--- config.mk ---
export PLATFORM = asap7
export DESIGN_NAME = proc_imem_fetch_tracker_flat
export DESIGN_NICKNAME = d
export VERILOG_FILES = /design/src/rtl/proc_imem_fetch_tracker_if.sv /design/src/rtl/proc_imem_fetch_tracker.sv /design/src/flat_wrapper.sv
export SDC_FILE = /design/constraint.sdc
export NUM_CORES = 1
export LEC_CHECK = 0
export ABC_AREA = 1
export BUFFER_PORTS_ARGS = -buffer_cell BUFx2_ASAP7_75t_R
export CORE_ASPECT_RATIO = 0.7
export CORE_MARGIN = 1.5
export CORE_UTILIZATION = 29
export CORNER = TC
export DETAILED_ROUTE_END_ITERATION = 12
export GPL_TIMING_DRIVEN = 0
export PLACE_DENSITY_LB_ADDON = 0.3
export SLEW_MARGIN = 15
export SYNTH_ARGS = -nofsm -noshare
export SYNTH_HDL_FRONTEND = slang
export SYNTH_SLANG_ARGS = --single-unit
--- constraint.sdc ---
# times in ps, capacitances in fF
create_clock -name clk -period 264 [get_ports clk]
set_input_delay 79.2 -clock clk [delete_from_list [all_inputs] [get_ports clk]]
set_output_delay 79.2 -clock clk [all_outputs]
set_load 2 [all_outputs]
--- src/rtl/proc_imem_fetch_tracker_if.sv ---
// Fetch <-> imem handshake bundle seen by the fetch tracker.
// master drives the fetch-side request/ready and imem-side response; slave is the tracker.
interface proc_imem_fetch_tracker_if #(
   parameter int p_req_nbits  = 77,
   parameter int p_resp_nbits = 47
);
   logic [p_req_nbits-1:0]  req_in_msg;
   logic                    req_in_val;
   logic                    req_in_rdy;
   logic [p_req_nbits-1:0]  req_out_msg;
   logic                    req_out_val;
   logic                    req_out_rdy;
   logic [p_resp_nbits-1:0] resp_in_msg;
   logic                    resp_in_val;
   logic                    resp_in_rdy;
   logic [p_resp_nbits-1:0] resp_out_msg;
   logic                    resp_out_val;
   logic                    resp_out_rdy;

   modport master (
      output req_in_msg, req_in_val, req_out_rdy, resp_in_msg, resp_in_val, resp_out_rdy,
      input  req_in_rdy, req_out_msg, req_out_val, resp_in_rdy, resp_out_msg, resp_out_val
   );

   modport slave (
      input  req_in_msg, req_in_val, req_out_rdy, resp_in_msg, resp_in_val, resp_out_rdy,
      output req_in_rdy, req_out_msg, req_out_val, resp_in_rdy, resp_out_msg, resp_out_val
   );
endinterface

--- src/rtl/proc_imem_fetch_tracker.sv ---
// Tracks up to p_max_outstanding in-order imem requests and drops every stale response after a squash.
// Optional counters stat_issued/stat_dropped/stat_spurious exist only with PROC_IMEM_FETCH_TRACKER_STATS_EN.
module proc_imem_fetch_tracker #(
   parameter int p_req_nbits       = 77,
   parameter int p_resp_nbits      = 47,
   parameter int p_max_outstanding = 4,
   localparam int c_cnt_nbits      = $clog2(p_max_outstanding + 1)
) (
   input  logic                          clk,
   input  logic                          reset,
   input  logic                          squash,
   proc_imem_fetch_tracker_if.slave      bus,
   output logic [c_cnt_nbits-1:0]        num_outstanding,
   output logic                          idle
`ifdef PROC_IMEM_FETCH_TRACKER_STATS_EN
   ,
   output logic [31:0]                   stat_issued,
   output logic [31:0]                   stat_dropped,
   output logic [31:0]                   stat_spurious
`endif
);

   localparam logic [c_cnt_nbits-1:0] c_max = c_cnt_nbits'(p_max_outstanding);
   localparam logic [c_cnt_nbits-1:0] c_one = c_cnt_nbits'(1);

   logic [c_cnt_nbits-1:0]  r_outstanding;
   logic [c_cnt_nbits-1:0]  r_pending_drop;
   logic [c_cnt_nbits-1:0]  w_outstanding_next;
   logic [c_cnt_nbits-1:0]  w_pending_drop_next;
   logic [p_req_nbits-1:0]  w_req_msg;
   logic [p_resp_nbits-1:0] w_resp_msg;
   logic                    w_run;
   logic                    w_full;
   logic                    w_drop_now;
   logic                    w_req_fire;
   logic                    w_resp_fire;
   logic                    w_resp_dec;

   // reset is active-low; while asserted the request side is closed and responses are swallowed
   assign w_run      = reset;
   assign w_full     = (r_outstanding == c_max);
   assign w_drop_now = !w_run || squash || (r_pending_drop != '0) || (r_outstanding == '0);

   assign w_req_msg        = bus.req_in_msg;
   assign bus.req_out_msg  = w_req_msg;
   assign bus.req_out_val  = w_run && bus.req_in_val && !w_full;
   assign bus.req_in_rdy   = w_run && bus.req_out_rdy && !w_full;

   assign w_resp_msg       = bus.resp_in_msg;
   assign bus.resp_out_msg = w_resp_msg;
   assign bus.resp_out_val = bus.resp_in_val && !w_drop_now;
   assign bus.resp_in_rdy  = w_drop_now ? 1'b1 : bus.resp_out_rdy;

   assign w_req_fire  = bus.req_out_val && bus.req_out_rdy;
   assign w_resp_fire = bus.resp_in_val && bus.resp_in_rdy;
   assign w_resp_dec  = w_resp_fire && (r_outstanding != '0);

   always_comb begin
      w_outstanding_next  = r_outstanding;
      w_pending_drop_next = r_pending_drop;
      if (w_req_fire)
         w_outstanding_next = w_outstanding_next + c_one;
      if (w_resp_dec)
         w_outstanding_next = w_outstanding_next - c_one;
      // the request fired alongside a squash is the redirect itself, so it is not marked stale
      if (squash)
         w_pending_drop_next = w_resp_dec ? (r_outstanding - c_one) : r_outstanding;
      else if (w_resp_fire && (r_pending_drop != '0))
         w_pending_drop_next = r_pending_drop - c_one;
   end

   always_ff @(posedge clk or negedge reset) begin
      if (!reset) begin
         r_outstanding  <= '0;
         r_pending_drop <= '0;
      end else begin
         r_outstanding  <= w_outstanding_next;
         r_pending_drop <= w_pending_drop_next;
      end
   end

   assign num_outstanding = r_outstanding;
   assign idle            = (r_outstanding == '0);

`ifdef PROC_IMEM_FETCH_TRACKER_STATS_EN
   logic [31:0] r_stat_issued;
   logic [31:0] r_stat_dropped;
   logic [31:0] r_stat_spurious;

   always_ff @(posedge clk or negedge reset) begin
      if (!reset) begin
         r_stat_issued   <= '0;
         r_stat_dropped  <= '0;
         r_stat_spurious <= '0;
      end else begin
         if (w_req_fire)
            r_stat_issued <= r_stat_issued + 32'd1;
         if (w_resp_fire && w_drop_now && (r_outstanding != '0))
            r_stat_dropped <= r_stat_dropped + 32'd1;
         if (w_resp_fire && (r_outstanding == '0))
            r_stat_spurious <= r_stat_spurious + 32'd1;
      end
   end

   assign stat_issued   = r_stat_issued;
   assign stat_dropped  = r_stat_dropped;
   assign stat_spurious = r_stat_spurious;
`endif

endmodule

--- src/flat_wrapper.sv ---
// flat-port wrapper written by rule: the top's interface ports become plain ports
module proc_imem_fetch_tracker_flat 
#(
   parameter int p_req_nbits       = 77,
   parameter int p_resp_nbits      = 47,
   parameter int p_max_outstanding = 4,
   localparam int c_cnt_nbits      = $clog2(p_max_outstanding + 1)
)
  (clk, reset, squash, num_outstanding, idle, bus_req_in_msg, bus_req_in_val, bus_req_out_rdy, bus_resp_in_msg, bus_resp_in_val, bus_resp_out_rdy, bus_req_in_rdy, bus_req_out_msg, bus_req_out_val, bus_resp_in_rdy, bus_resp_out_msg, bus_resp_out_val);
  proc_imem_fetch_tracker_if #(.p_req_nbits(p_req_nbits), .p_resp_nbits(p_resp_nbits)) bus_i ();
  input  logic clk;
  input  logic reset;
  input  logic squash;
  output logic [c_cnt_nbits-1:0] num_outstanding;
  output logic idle;
  input wire logic [$bits(bus_i.req_in_msg)-1:0] bus_req_in_msg;
  input wire logic [$bits(bus_i.req_in_val)-1:0] bus_req_in_val;
  input wire logic [$bits(bus_i.req_out_rdy)-1:0] bus_req_out_rdy;
  input wire logic [$bits(bus_i.resp_in_msg)-1:0] bus_resp_in_msg;
  input wire logic [$bits(bus_i.resp_in_val)-1:0] bus_resp_in_val;
  input wire logic [$bits(bus_i.resp_out_rdy)-1:0] bus_resp_out_rdy;
  output wire logic [$bits(bus_i.req_in_rdy)-1:0] bus_req_in_rdy;
  output wire logic [$bits(bus_i.req_out_msg)-1:0] bus_req_out_msg;
  output wire logic [$bits(bus_i.req_out_val)-1:0] bus_req_out_val;
  output wire logic [$bits(bus_i.resp_in_rdy)-1:0] bus_resp_in_rdy;
  output wire logic [$bits(bus_i.resp_out_msg)-1:0] bus_resp_out_msg;
  output wire logic [$bits(bus_i.resp_out_val)-1:0] bus_resp_out_val;
  assign bus_i.req_in_msg = bus_req_in_msg;
  assign bus_i.req_in_val = bus_req_in_val;
  assign bus_i.req_out_rdy = bus_req_out_rdy;
  assign bus_i.resp_in_msg = bus_resp_in_msg;
  assign bus_i.resp_in_val = bus_resp_in_val;
  assign bus_i.resp_out_rdy = bus_resp_out_rdy;
  assign bus_req_in_rdy = bus_i.req_in_rdy;
  assign bus_req_out_msg = bus_i.req_out_msg;
  assign bus_req_out_val = bus_i.req_out_val;
  assign bus_resp_in_rdy = bus_i.resp_in_rdy;
  assign bus_resp_out_msg = bus_i.resp_out_msg;
  assign bus_resp_out_val = bus_i.resp_out_val;
  proc_imem_fetch_tracker #(.p_req_nbits(p_req_nbits), .p_resp_nbits(p_resp_nbits), .p_max_outstanding(p_max_outstanding)) u_core (.clk(clk), .reset(reset), .squash(squash), .bus(bus_i), .num_outstanding(num_outstanding), .idle(idle));
endmodule
* Word level (Yosys, flattened, before mapping) *
Index checks and enable logic that the tools add are counted.

word-level totals
  register bits after elaboration = 6
  output and inout port bits = 132
  input bits = 131

cells by class
  mux-type cells = 6
  equality and inequality tests = 1
  $add $sub $neg = 4
  reductions and logical operators = 19

operators with widths
  operator             number
  $mux 3               5
  $logic_and 1x1->1    9
  $sub 3x1->3 const B  3
  $reduce_bool 3->1    2
  $add 3x1->3 const B  1
  $eq 3x3->1 const B   1
  $logic_not 1->1      3
  $logic_not 3->1      1
  $logic_or 1x1->1     3
  $reduce_bool 2->1    1
  $mux 1               1

* Longest topological paths before layout *
Gate-level depths: netlist of the first run.

  depth in word-level cells = 9
  gate-level depth with buffers = 10

* Least setup slack after synthesis of the first run *
No wires, ideal clock.

  path type = register to register
  start point = register u_core.r_outstanding[0] (netlist: u_core.num_outstanding[0])
  end point = register u_core.r_outstanding[1] (netlist: u_core.num_outstanding[1])
  cell stages (with the launch flop) = 9
  buffers on the path = 1
  arrival time = 212.5 ps
  slack = 26.3 ps
  cell sequence = DFFASRHQNx1 BUFx6f NAND2x2 OAI21x1 NOR2x2 NAND2x2 NOR2x2 OAI21x1 XOR2x1

on the way
  cells in the longest elaborated chain, start to end = 7
  elaborated cells between the ends (all ways) = 14
  classes of those cells = add/sub (2); eq/ne (1); mux (3); reduce/logical (8)

RTL lines
  what                              RTL line                       text
  start, declared                   proc_imem_fetch_tracker.sv:26  logic [c_cnt_nbits-1:0] r_outstanding;
  start signal, assigned            proc_imem_fetch_tracker.sv:77  r_outstanding <= w_outstanding_next;
  $eq 3x3->1 *                      proc_imem_fetch_tracker.sv:41  assign w_full = (r_outstanding == c_max);
  $logic_not 1->1 *                 proc_imem_fetch_tracker.sv:46  assign bus.req_out_val = w_run && bus.req_in_val && !w_full;
  $logic_and 1x1->1 *               proc_imem_fetch_tracker.sv:46
  net bus_req_out_val               flat_wrapper.sv:24             output wire logic [$bits(bus_i.req_out_val)-1:0] bus_req_out_val;
  $logic_and 1x1->1 *               proc_imem_fetch_tracker.sv:54  assign w_req_fire = bus.req_out_val && bus.req_out_rdy;
  $mux 3 *                          proc_imem_fetch_tracker.sv:61  if (w_req_fire)
  $sub 3x1->3                       proc_imem_fetch_tracker.sv:64  w_outstanding_next = w_outstanding_next - c_one;
  $mux 3 *                          proc_imem_fetch_tracker.sv:63  if (w_resp_dec)
  net u_core.w_outstanding_next[1]  proc_imem_fetch_tracker.sv:28  logic [c_cnt_nbits-1:0] w_outstanding_next;

Mark *: on every way through the listed nets, which the timed path passes. The rest lies on a longest branch.
A chain may end at the register's enable or synchronous reset.

* Worst setup path in the final report of the first run *
  start point = register u_core.r_pending_drop[0]
  end point = output bus_resp_out_val

on the way
  cells in the longest elaborated chain, start to end = 5

RTL lines
  what                            RTL line                       text
  start, declared                 proc_imem_fetch_tracker.sv:27  logic [c_cnt_nbits-1:0] r_pending_drop;
  start signal, assigned          proc_imem_fetch_tracker.sv:78  r_pending_drop <= w_pending_drop_next;
  $reduce_bool 3->1               proc_imem_fetch_tracker.sv:42  assign w_drop_now = !w_run || squash || (r_pending_drop != '0) || (r_outstanding == '0);
  $logic_or 1x1->1 (2 in series)  proc_imem_fetch_tracker.sv:42
  $logic_not 1->1                 proc_imem_fetch_tracker.sv:51  assign bus.resp_out_val = bus.resp_in_val && !w_drop_now;
  $logic_and 1x1->1               proc_imem_fetch_tracker.sv:51
  end, declared                   flat_wrapper.sv:27             output wire logic [$bits(bus_i.resp_out_val)-1:0] bus_resp_out_val;

Every way passes these cells.

==> results.md, run 1 <==
* Outcome: finished with violations
* Failing checks: negative setup slack
* Final setup viols at 5
* Share of the synthesized area in the top cell type at 0.4829
* Slew margin rel. at 0.7985
* Fill count at 368
* Worst skew pair latency at roughly 36 ps
* Root Driver: BUFx2
* Vias in the first global route at approximately 2100
* Die width at between 10 and 15 microns
* TNS Setup at -64.60 ps
* Max Slew Vio Count at 0
* Worst Reg-to-Reg Cells at 9
* Register area share after synthesis at 0.1215
* Yosys top cell by area: BUFx2
* Clk sinks at 6
* # DRC at 0
* Tcrit/Tclk final at 1.104
* Worst Hold Class: in2async
* Peak fanout along the critical path at 3
* R2R setup slack at 3 ps
* Worst IR Drop VDD at 0.003803 V
* Total core area at 61.94 sq um
* Cell Area, Synth at around 19 sq um
* H-tree levels at 1
* Leak at 27.46 nW
* Netlist cell types at 25
* GRT Util Overall at 0.07711
* Core Util, Final at 0.5217
* First-pass GRT wire length at 1.220 mm
* Drt first pass iters at 2
* M2 GRT Util at 0.1209
* Vias per cell at approximately 5.2
* Largest cells by area after synthesis: BUFx2 (48%), DFFASRHQNx1 (12%), NOR2x1 (6.1%), OAI21x1 (5.6%), NAND2x1 (4.7%)
* Worst-Margin Slew at 64.48 ps
* Worst r2r src: u_core.num_outstanding[1]$_DFF_PN0_
* Drt initial violations at 1
* Worst EP required at 185 ps
* Yosys reg bits at 6
* Routed vias at 2158
* DP HPWL at slightly below 800 microns
* Synthesized instance count at 207
* Seq. cell area at between 2 and 2.5 sq um
* Startpoint Class: flip-flop
* Num rows at 24
* Die Y at 9.722 microns
* Most frequent cells in the layout: BUFx2 (258), BUFx3 (16), NOR2x1 (13), INVx1 (12), NAND2x1 (10)
* Setup ws final at -27.37 ps
* WL/cell at 1.983 microns
* Final wirelength at ~800 microns
* Total Die Area at 122.5 sq um
* Post-route ant nets at 0
* Worst setup EP type: output pin
* Reg clk slew, reported paths at 13 ps
* Final Hold Viols at 0
* Unrepaired setup endpoints after global routing: yes
* Area taken by multi-input logic gates at 6.371 sq um
* Layout Nets at 499
* GPL Wtd Cong at between 0.5 and 0.6
* Area growth, synth to finish at 72.58%
* GRT busiest layer: M3
* Commonest non-fill, non-tap cell in the layout: BUFx2
* Min Tclk post-route at roughly 290 ps
* Avg Cell Area, Syn at between 0.09 and 0.1 sq um
* Largest net degree at the start of global routing at 10
* Tot Pwr at between 0.3 and 0.4 mW
* Congestion Overflow GR at 0
* CTS tree: built
* Worst Skew at 1.825 ps
* Initial Utilization at 0.3023
* Hold_ws at 37.43 ps
* # diodes at 0
* FF-to-FF End: u_core.num_outstanding[0]$_DFF_PN0_
* Share of post-route cells with drive strength above 1 at 0.8033
* I/O Pins at 263
* Cell area power density at 12210 nW/um^2
* Max-cap violation count at 0
* Critical path type: reg2out
* CTS buffer count at 3
* M3 usage at 0.1255
* Fmax at about 3400 MHz
* IO buf count at about 140
* CP arrival at 212 ps
* GR Layer Usage M4 at 0.06781
* Synth warn at 1
* Pre-CTS setup slack at -32.85 ps
* Clock buffer depth at 2
## worst max path at each step
stage,start,end
2_1_floorplan,u_core.num_outstanding[0]$_DFF_PN0_,u_core.num_outstanding[1]$_DFF_PN0_
6_report,u_core.r_pending_drop[0]$_DFFE_PN0P_,bus_resp_out_val
4_1_cts,u_core.r_pending_drop[1]$_DFFE_PN0P_,bus_resp_out_val
3_5_place_dp,reset,bus_resp_in_rdy
3_3_place_gp,reset,bus_resp_in_rdy
5_1_grt,u_core.r_pending_drop[1]$_DFFE_PN0P_,bus_resp_out_val
## cells in the mapped netlist
cell type	instances
AND2x2	1
BUFx3	1
BUFx6f	2
NOR2x1	13
OA21x2	1
NOR2x2	2
AOI21x1	4
NOR3x1	1
NAND2x1	10
NAND2x2	2
AO21x1	2
XOR2x1	1
DFFASRHQNx1	6
INVx1	13
BUFx2	124
INVx2	3
OAI21x1	9
TIEHIx1	1
XOR2x2	1
OR3x1	2
NAND3x1	3
AOI211x1	1
AOI22x1	1
OA211x2	1
AND3x1	2
## worst max-delay path: stages, from the launching register on
cell         delay (ps)
DFFASRHQNx1          70
NAND2x1              29
NOR2x1               18
NAND3x1              22
NOR2x1               14
BUFx3                22
## cell type report
cell class	instances	area share
Buffer	127	0.2933
Clock buffer	3	0.006769
Tie cell	6	0.008123
Timing Repair Buffer	151	0.3569
Tap cell	48	0.04332
Sequential cell	6	0.07040
Multi-Input combinational cell	57	0.1972
Inverter	16	0.02392
## sequential cells by signal, indices dropped and copies added (netlist names)
register / flops
u_core.r_pending_drop: 3
u_core.num_outstanding: 3
## per-stage QoR
stage | instances | cell area (sq um)
2_1_floorplan | 212 | 18.94
3_3_place_gp | 398 | 30.40
3_5_place_dp | 398 | 30.40
4_1_cts | 405 | 31.35
5_1_grt | 414 | 32.31
6_report | 414 | 32.31
## report_power, final
group / switching (mW) / internal, mW
Clock: 0.00965 / 0.0115
Sequential: 0.0115 / 0.0465
Combinational: 0.157 / 0.158
Total: 0.178 / 0.216
## logic make-up after synthesis
group | Yosys count | synth area share
compound gates | 19 | 0.1192
flops | 6 | 0.1215
xor+xnor | 2 | 0.01791
other cells | 1 | 0.002336
simple gates | 36 | 0.1963
buf+inv | 143 | 0.5428
## per-layer routing
layer | up-vias | routed length [microns] | share of wire
M2 | 879 | 213 | 0.26
M5 | 0 | 144 | 0.18
M6 | 0 | 0 | 0
M3 | 295 | 313 | 0.38
M7 | - | 0 | 0
M1 | 817 | - | -
M4 | 167 | 150 | 0.18
## repair_timing
action,4_1_cts,5_1_grt
hold buffers,0,0
setup buffers,4,9
pin swaps,5,10
resized for setup,10,5
setup endpoints to repair,5,9
Power figures use the tool's default switching activity.
==> run 2, diff against run 1 <==
TNS_END_PERCENT = 30   (was not set)
==> run 2 against run 1 <==
Compared with the run above:
- the run still ends with negative setup slack unresolved
- power down 10%
- first-iteration DRC count increased to 12 times the previous value
- critical path depth did not move
- final cell count is 2.9% lower
- non-clock buffer count is 12 lower
- global-route usage about the same
- core utilization down 2.0 points
- wire length is 2.1% lower
- die area did not move
- critical endpoint unchanged
- register-to-register slack improved by 15 ps
- clock-buffer cell count did not move
==> results.md, run 2 (same netlist as run 1, synthesis figures left out) <==
* Tcrit/Tclk final at 1.107 (+0.003042)
* Post-route ant nets at 0 (unchanged)
* CP max stage delay at 71 ps (about the same)
* Worst IR Drop VDD at 0.003232 V (-15%)
* DP HPWL at 775.1 microns (unchanged)
* # diodes at 0 (unchanged)
* First-pass GRT wire length at 1.214 mm (-0.49%)
* Drt initial violations at 12 (+11)
* GPL Wtd Cong at 0.5365 (unchanged)
* Max-cap violation count at 0 (unchanged)
* Peak fanout along the critical path at 3 (unchanged)
* Startpoint Class: flip-flop
* Slew margin rel. at 0.8001 (+0.001585)
* Final setup viols at 4 (-1)
* CP cell instances: NAND2x1 > NOR2x1 > NAND3x1 > NOR2x1 > BUFx3
* Drt first pass iters at 2 (unchanged)
* Most Frequent Cell on Critical Path: NOR2x1
* Clk sinks at 6 (unchanged)
* Share of post-route cells with drive strength above 1 at 0.7938 (-0.009493)
* CP arrival at 213 ps (about the same)
* Min Tclk post-route at 292.2 ps (+0.8031 ps)
* Total Die Area at 122.5 sq um (unchanged)
* Root Driver: BUFx2
* Failing checks: negative setup slack
* WL M2 at 210 microns (-1.4%)
* Worst-Margin Slew at 63.97 ps (-0.5070 ps)
* Num rows at 24 (unchanged)
* IO buf count at 138 (unchanged)
* Die width at 12.60 microns (unchanged)
* Vias per cell at 5.239 (+0.50%)
* Critical path type: reg2out
* GRT Util Overall at 0.07667 (-0.0004440)
* Commonest non-fill, non-tap cell in the layout: BUFx2
* Worst Skew at 1.834 ps (+0.009200 ps)
* Fmax at 3423 MHz (-0.28%)
* # DRC at 0 (unchanged)
* Leak at 25.61 nW (-6.7%)
* Outcome: finished with violations
* DR WL M3 at 300 microns (-4.2%)
* Fill count at 371 (+0.82%)
* Cell area power density at 11420 nW/um^2 (-6.5%)
* CTS tree: built
* Final wirelength at 804 microns (-2.1%)
* Area growth, synth to finish at 66.12%
* Most frequent cells in the layout: BUFx2 (260), INVx1 (13), NOR2x1 (13), NAND2x1 (10), OAI21x1 (9)
* Layout Nets at 487 (-2.4%)
* Initial Utilization at 0.3023 (unchanged)
* Design area at 31.10 sq um (-3.7%)
* Unrepaired setup endpoints after global routing: yes
* Die Y at 9.722 microns (unchanged)
* Largest net degree at the start of global routing at 10 (unchanged)
* Worst setup EP type: output pin
* Slowest CP cell: DFFASRHQNx1
* Vias in the first global route at 2127 (-0.79%)
* Tot Pwr at 0.3552 mW (-10%)
* CTS buffer count at 3 (unchanged)
* Final Hold Viols at 0 (unchanged)
* H-tree levels at 1 (unchanged)
* Total core area at 61.94 sq um (unchanged)
* Pre-CTS setup slack at -32.85 ps (unchanged)
* Worst EP required at 185 ps (about the same)
* Max Slew Vio Count at 0 (unchanged)
* Reg clk slew, reported paths at 13 ps (about the same)
* Placed inst area at 30.40 sq um (unchanged)
* Clock buffer depth at 2 (unchanged)
* Routed vias at 2106 (-2.4%)
* I/O Pins at 263 (unchanged)
* Worst skew pair latency at 36 ps (about the same)
* WL M4 at 148 microns (-1.3%)
* Congestion Overflow GR at 0 (unchanged)
* Worst Hold Class: in2async
* WL/cell at 2.000 microns (+0.85%)
* Setup ws final at -28.17 ps (-0.8031 ps)
-- run 2: cell type report --
class	count	area [sq um]	area share
plain buffers	127	9.477	0.3047
clock buffers	3	0.2187	0.007032
inverters	16	0.7582	0.02438
multi-input cells	57	6.371	0.2049
flip-flops and latches	6	2.274	0.07314
well taps	48	1.400	0.04501
tie cells	6	0.2624	0.008439
repair buffers	139	10.34	0.3324
-- run 2: path summary, 6_finish.rpt --
path                                                              to  cells after the start  slack, ps                                 start
worst min-delay path             u_core.num_outstanding[2]$_DFF_PN0_                      1         37                                 reset
min in group clk                u_core.r_pending_drop[2]$_DFFE_PN0P_                      1         66  u_core.r_pending_drop[2]$_DFFE_PN0P_
worst max-delay path                                bus_resp_out_val                      5        -28  u_core.r_pending_drop[0]$_DFFE_PN0P_
max in group asynchronous       u_core.r_pending_drop[1]$_DFFE_PN0P_                      1        214                                 reset
worst max register to register   u_core.num_outstanding[1]$_DFF_PN0_                      8         18   u_core.num_outstanding[0]$_DFF_PN0_
worst min register to register  u_core.r_pending_drop[2]$_DFFE_PN0P_                      1         66  u_core.r_pending_drop[2]$_DFFE_PN0P_
-- run 2: critical path, delay by kind of cell, from the launching register on --
kind	cells	cell delay, ps
buffers and inverters	1	22
flip-flops	1	71
AND/OR/NAND/NOR	4	83
-- run 2: routing by layer --
metal	part of all wire	global-route usage
M4	0.18	0.06781
M3	0.37	0.1242
M5	0.18	0.07405
M7	0	0
M6	0	0
M2	0.26	0.1201
-- run 2: where the power goes --
group	switching (mW)	internal (mW)
Clock	0.00968	0.0115
Combinational	0.148	0.128
Sequential	0.0116	0.0465
Total	0.169	0.186
-- run 2: timing repair --
action	CTS	global route
hold buffers	0	0
setup buffers	0	1
gates resized for setup	6	5
pin swaps	3	3
endpoints found under the setup margin	5	5
-- run 2: per-stage QoR --
stage / TNS (ps) / std cells / utilization / hold slack [ps]
4_1_cts: -96.55 / 401 / 0.4984 / 36.45
5_1_grt: -123.4 / 402 / 0.5021 / 35.86
2_1_floorplan: 0 / 212 / - / 58.04
3_5_place_dp: -169.9 / 398 / 0.4908 / 66.18
6_report: -88.84 / 402 / 0.5021 / 37.07
3_3_place_gp: -162.7 / 398 / 0.4908 / 66.80
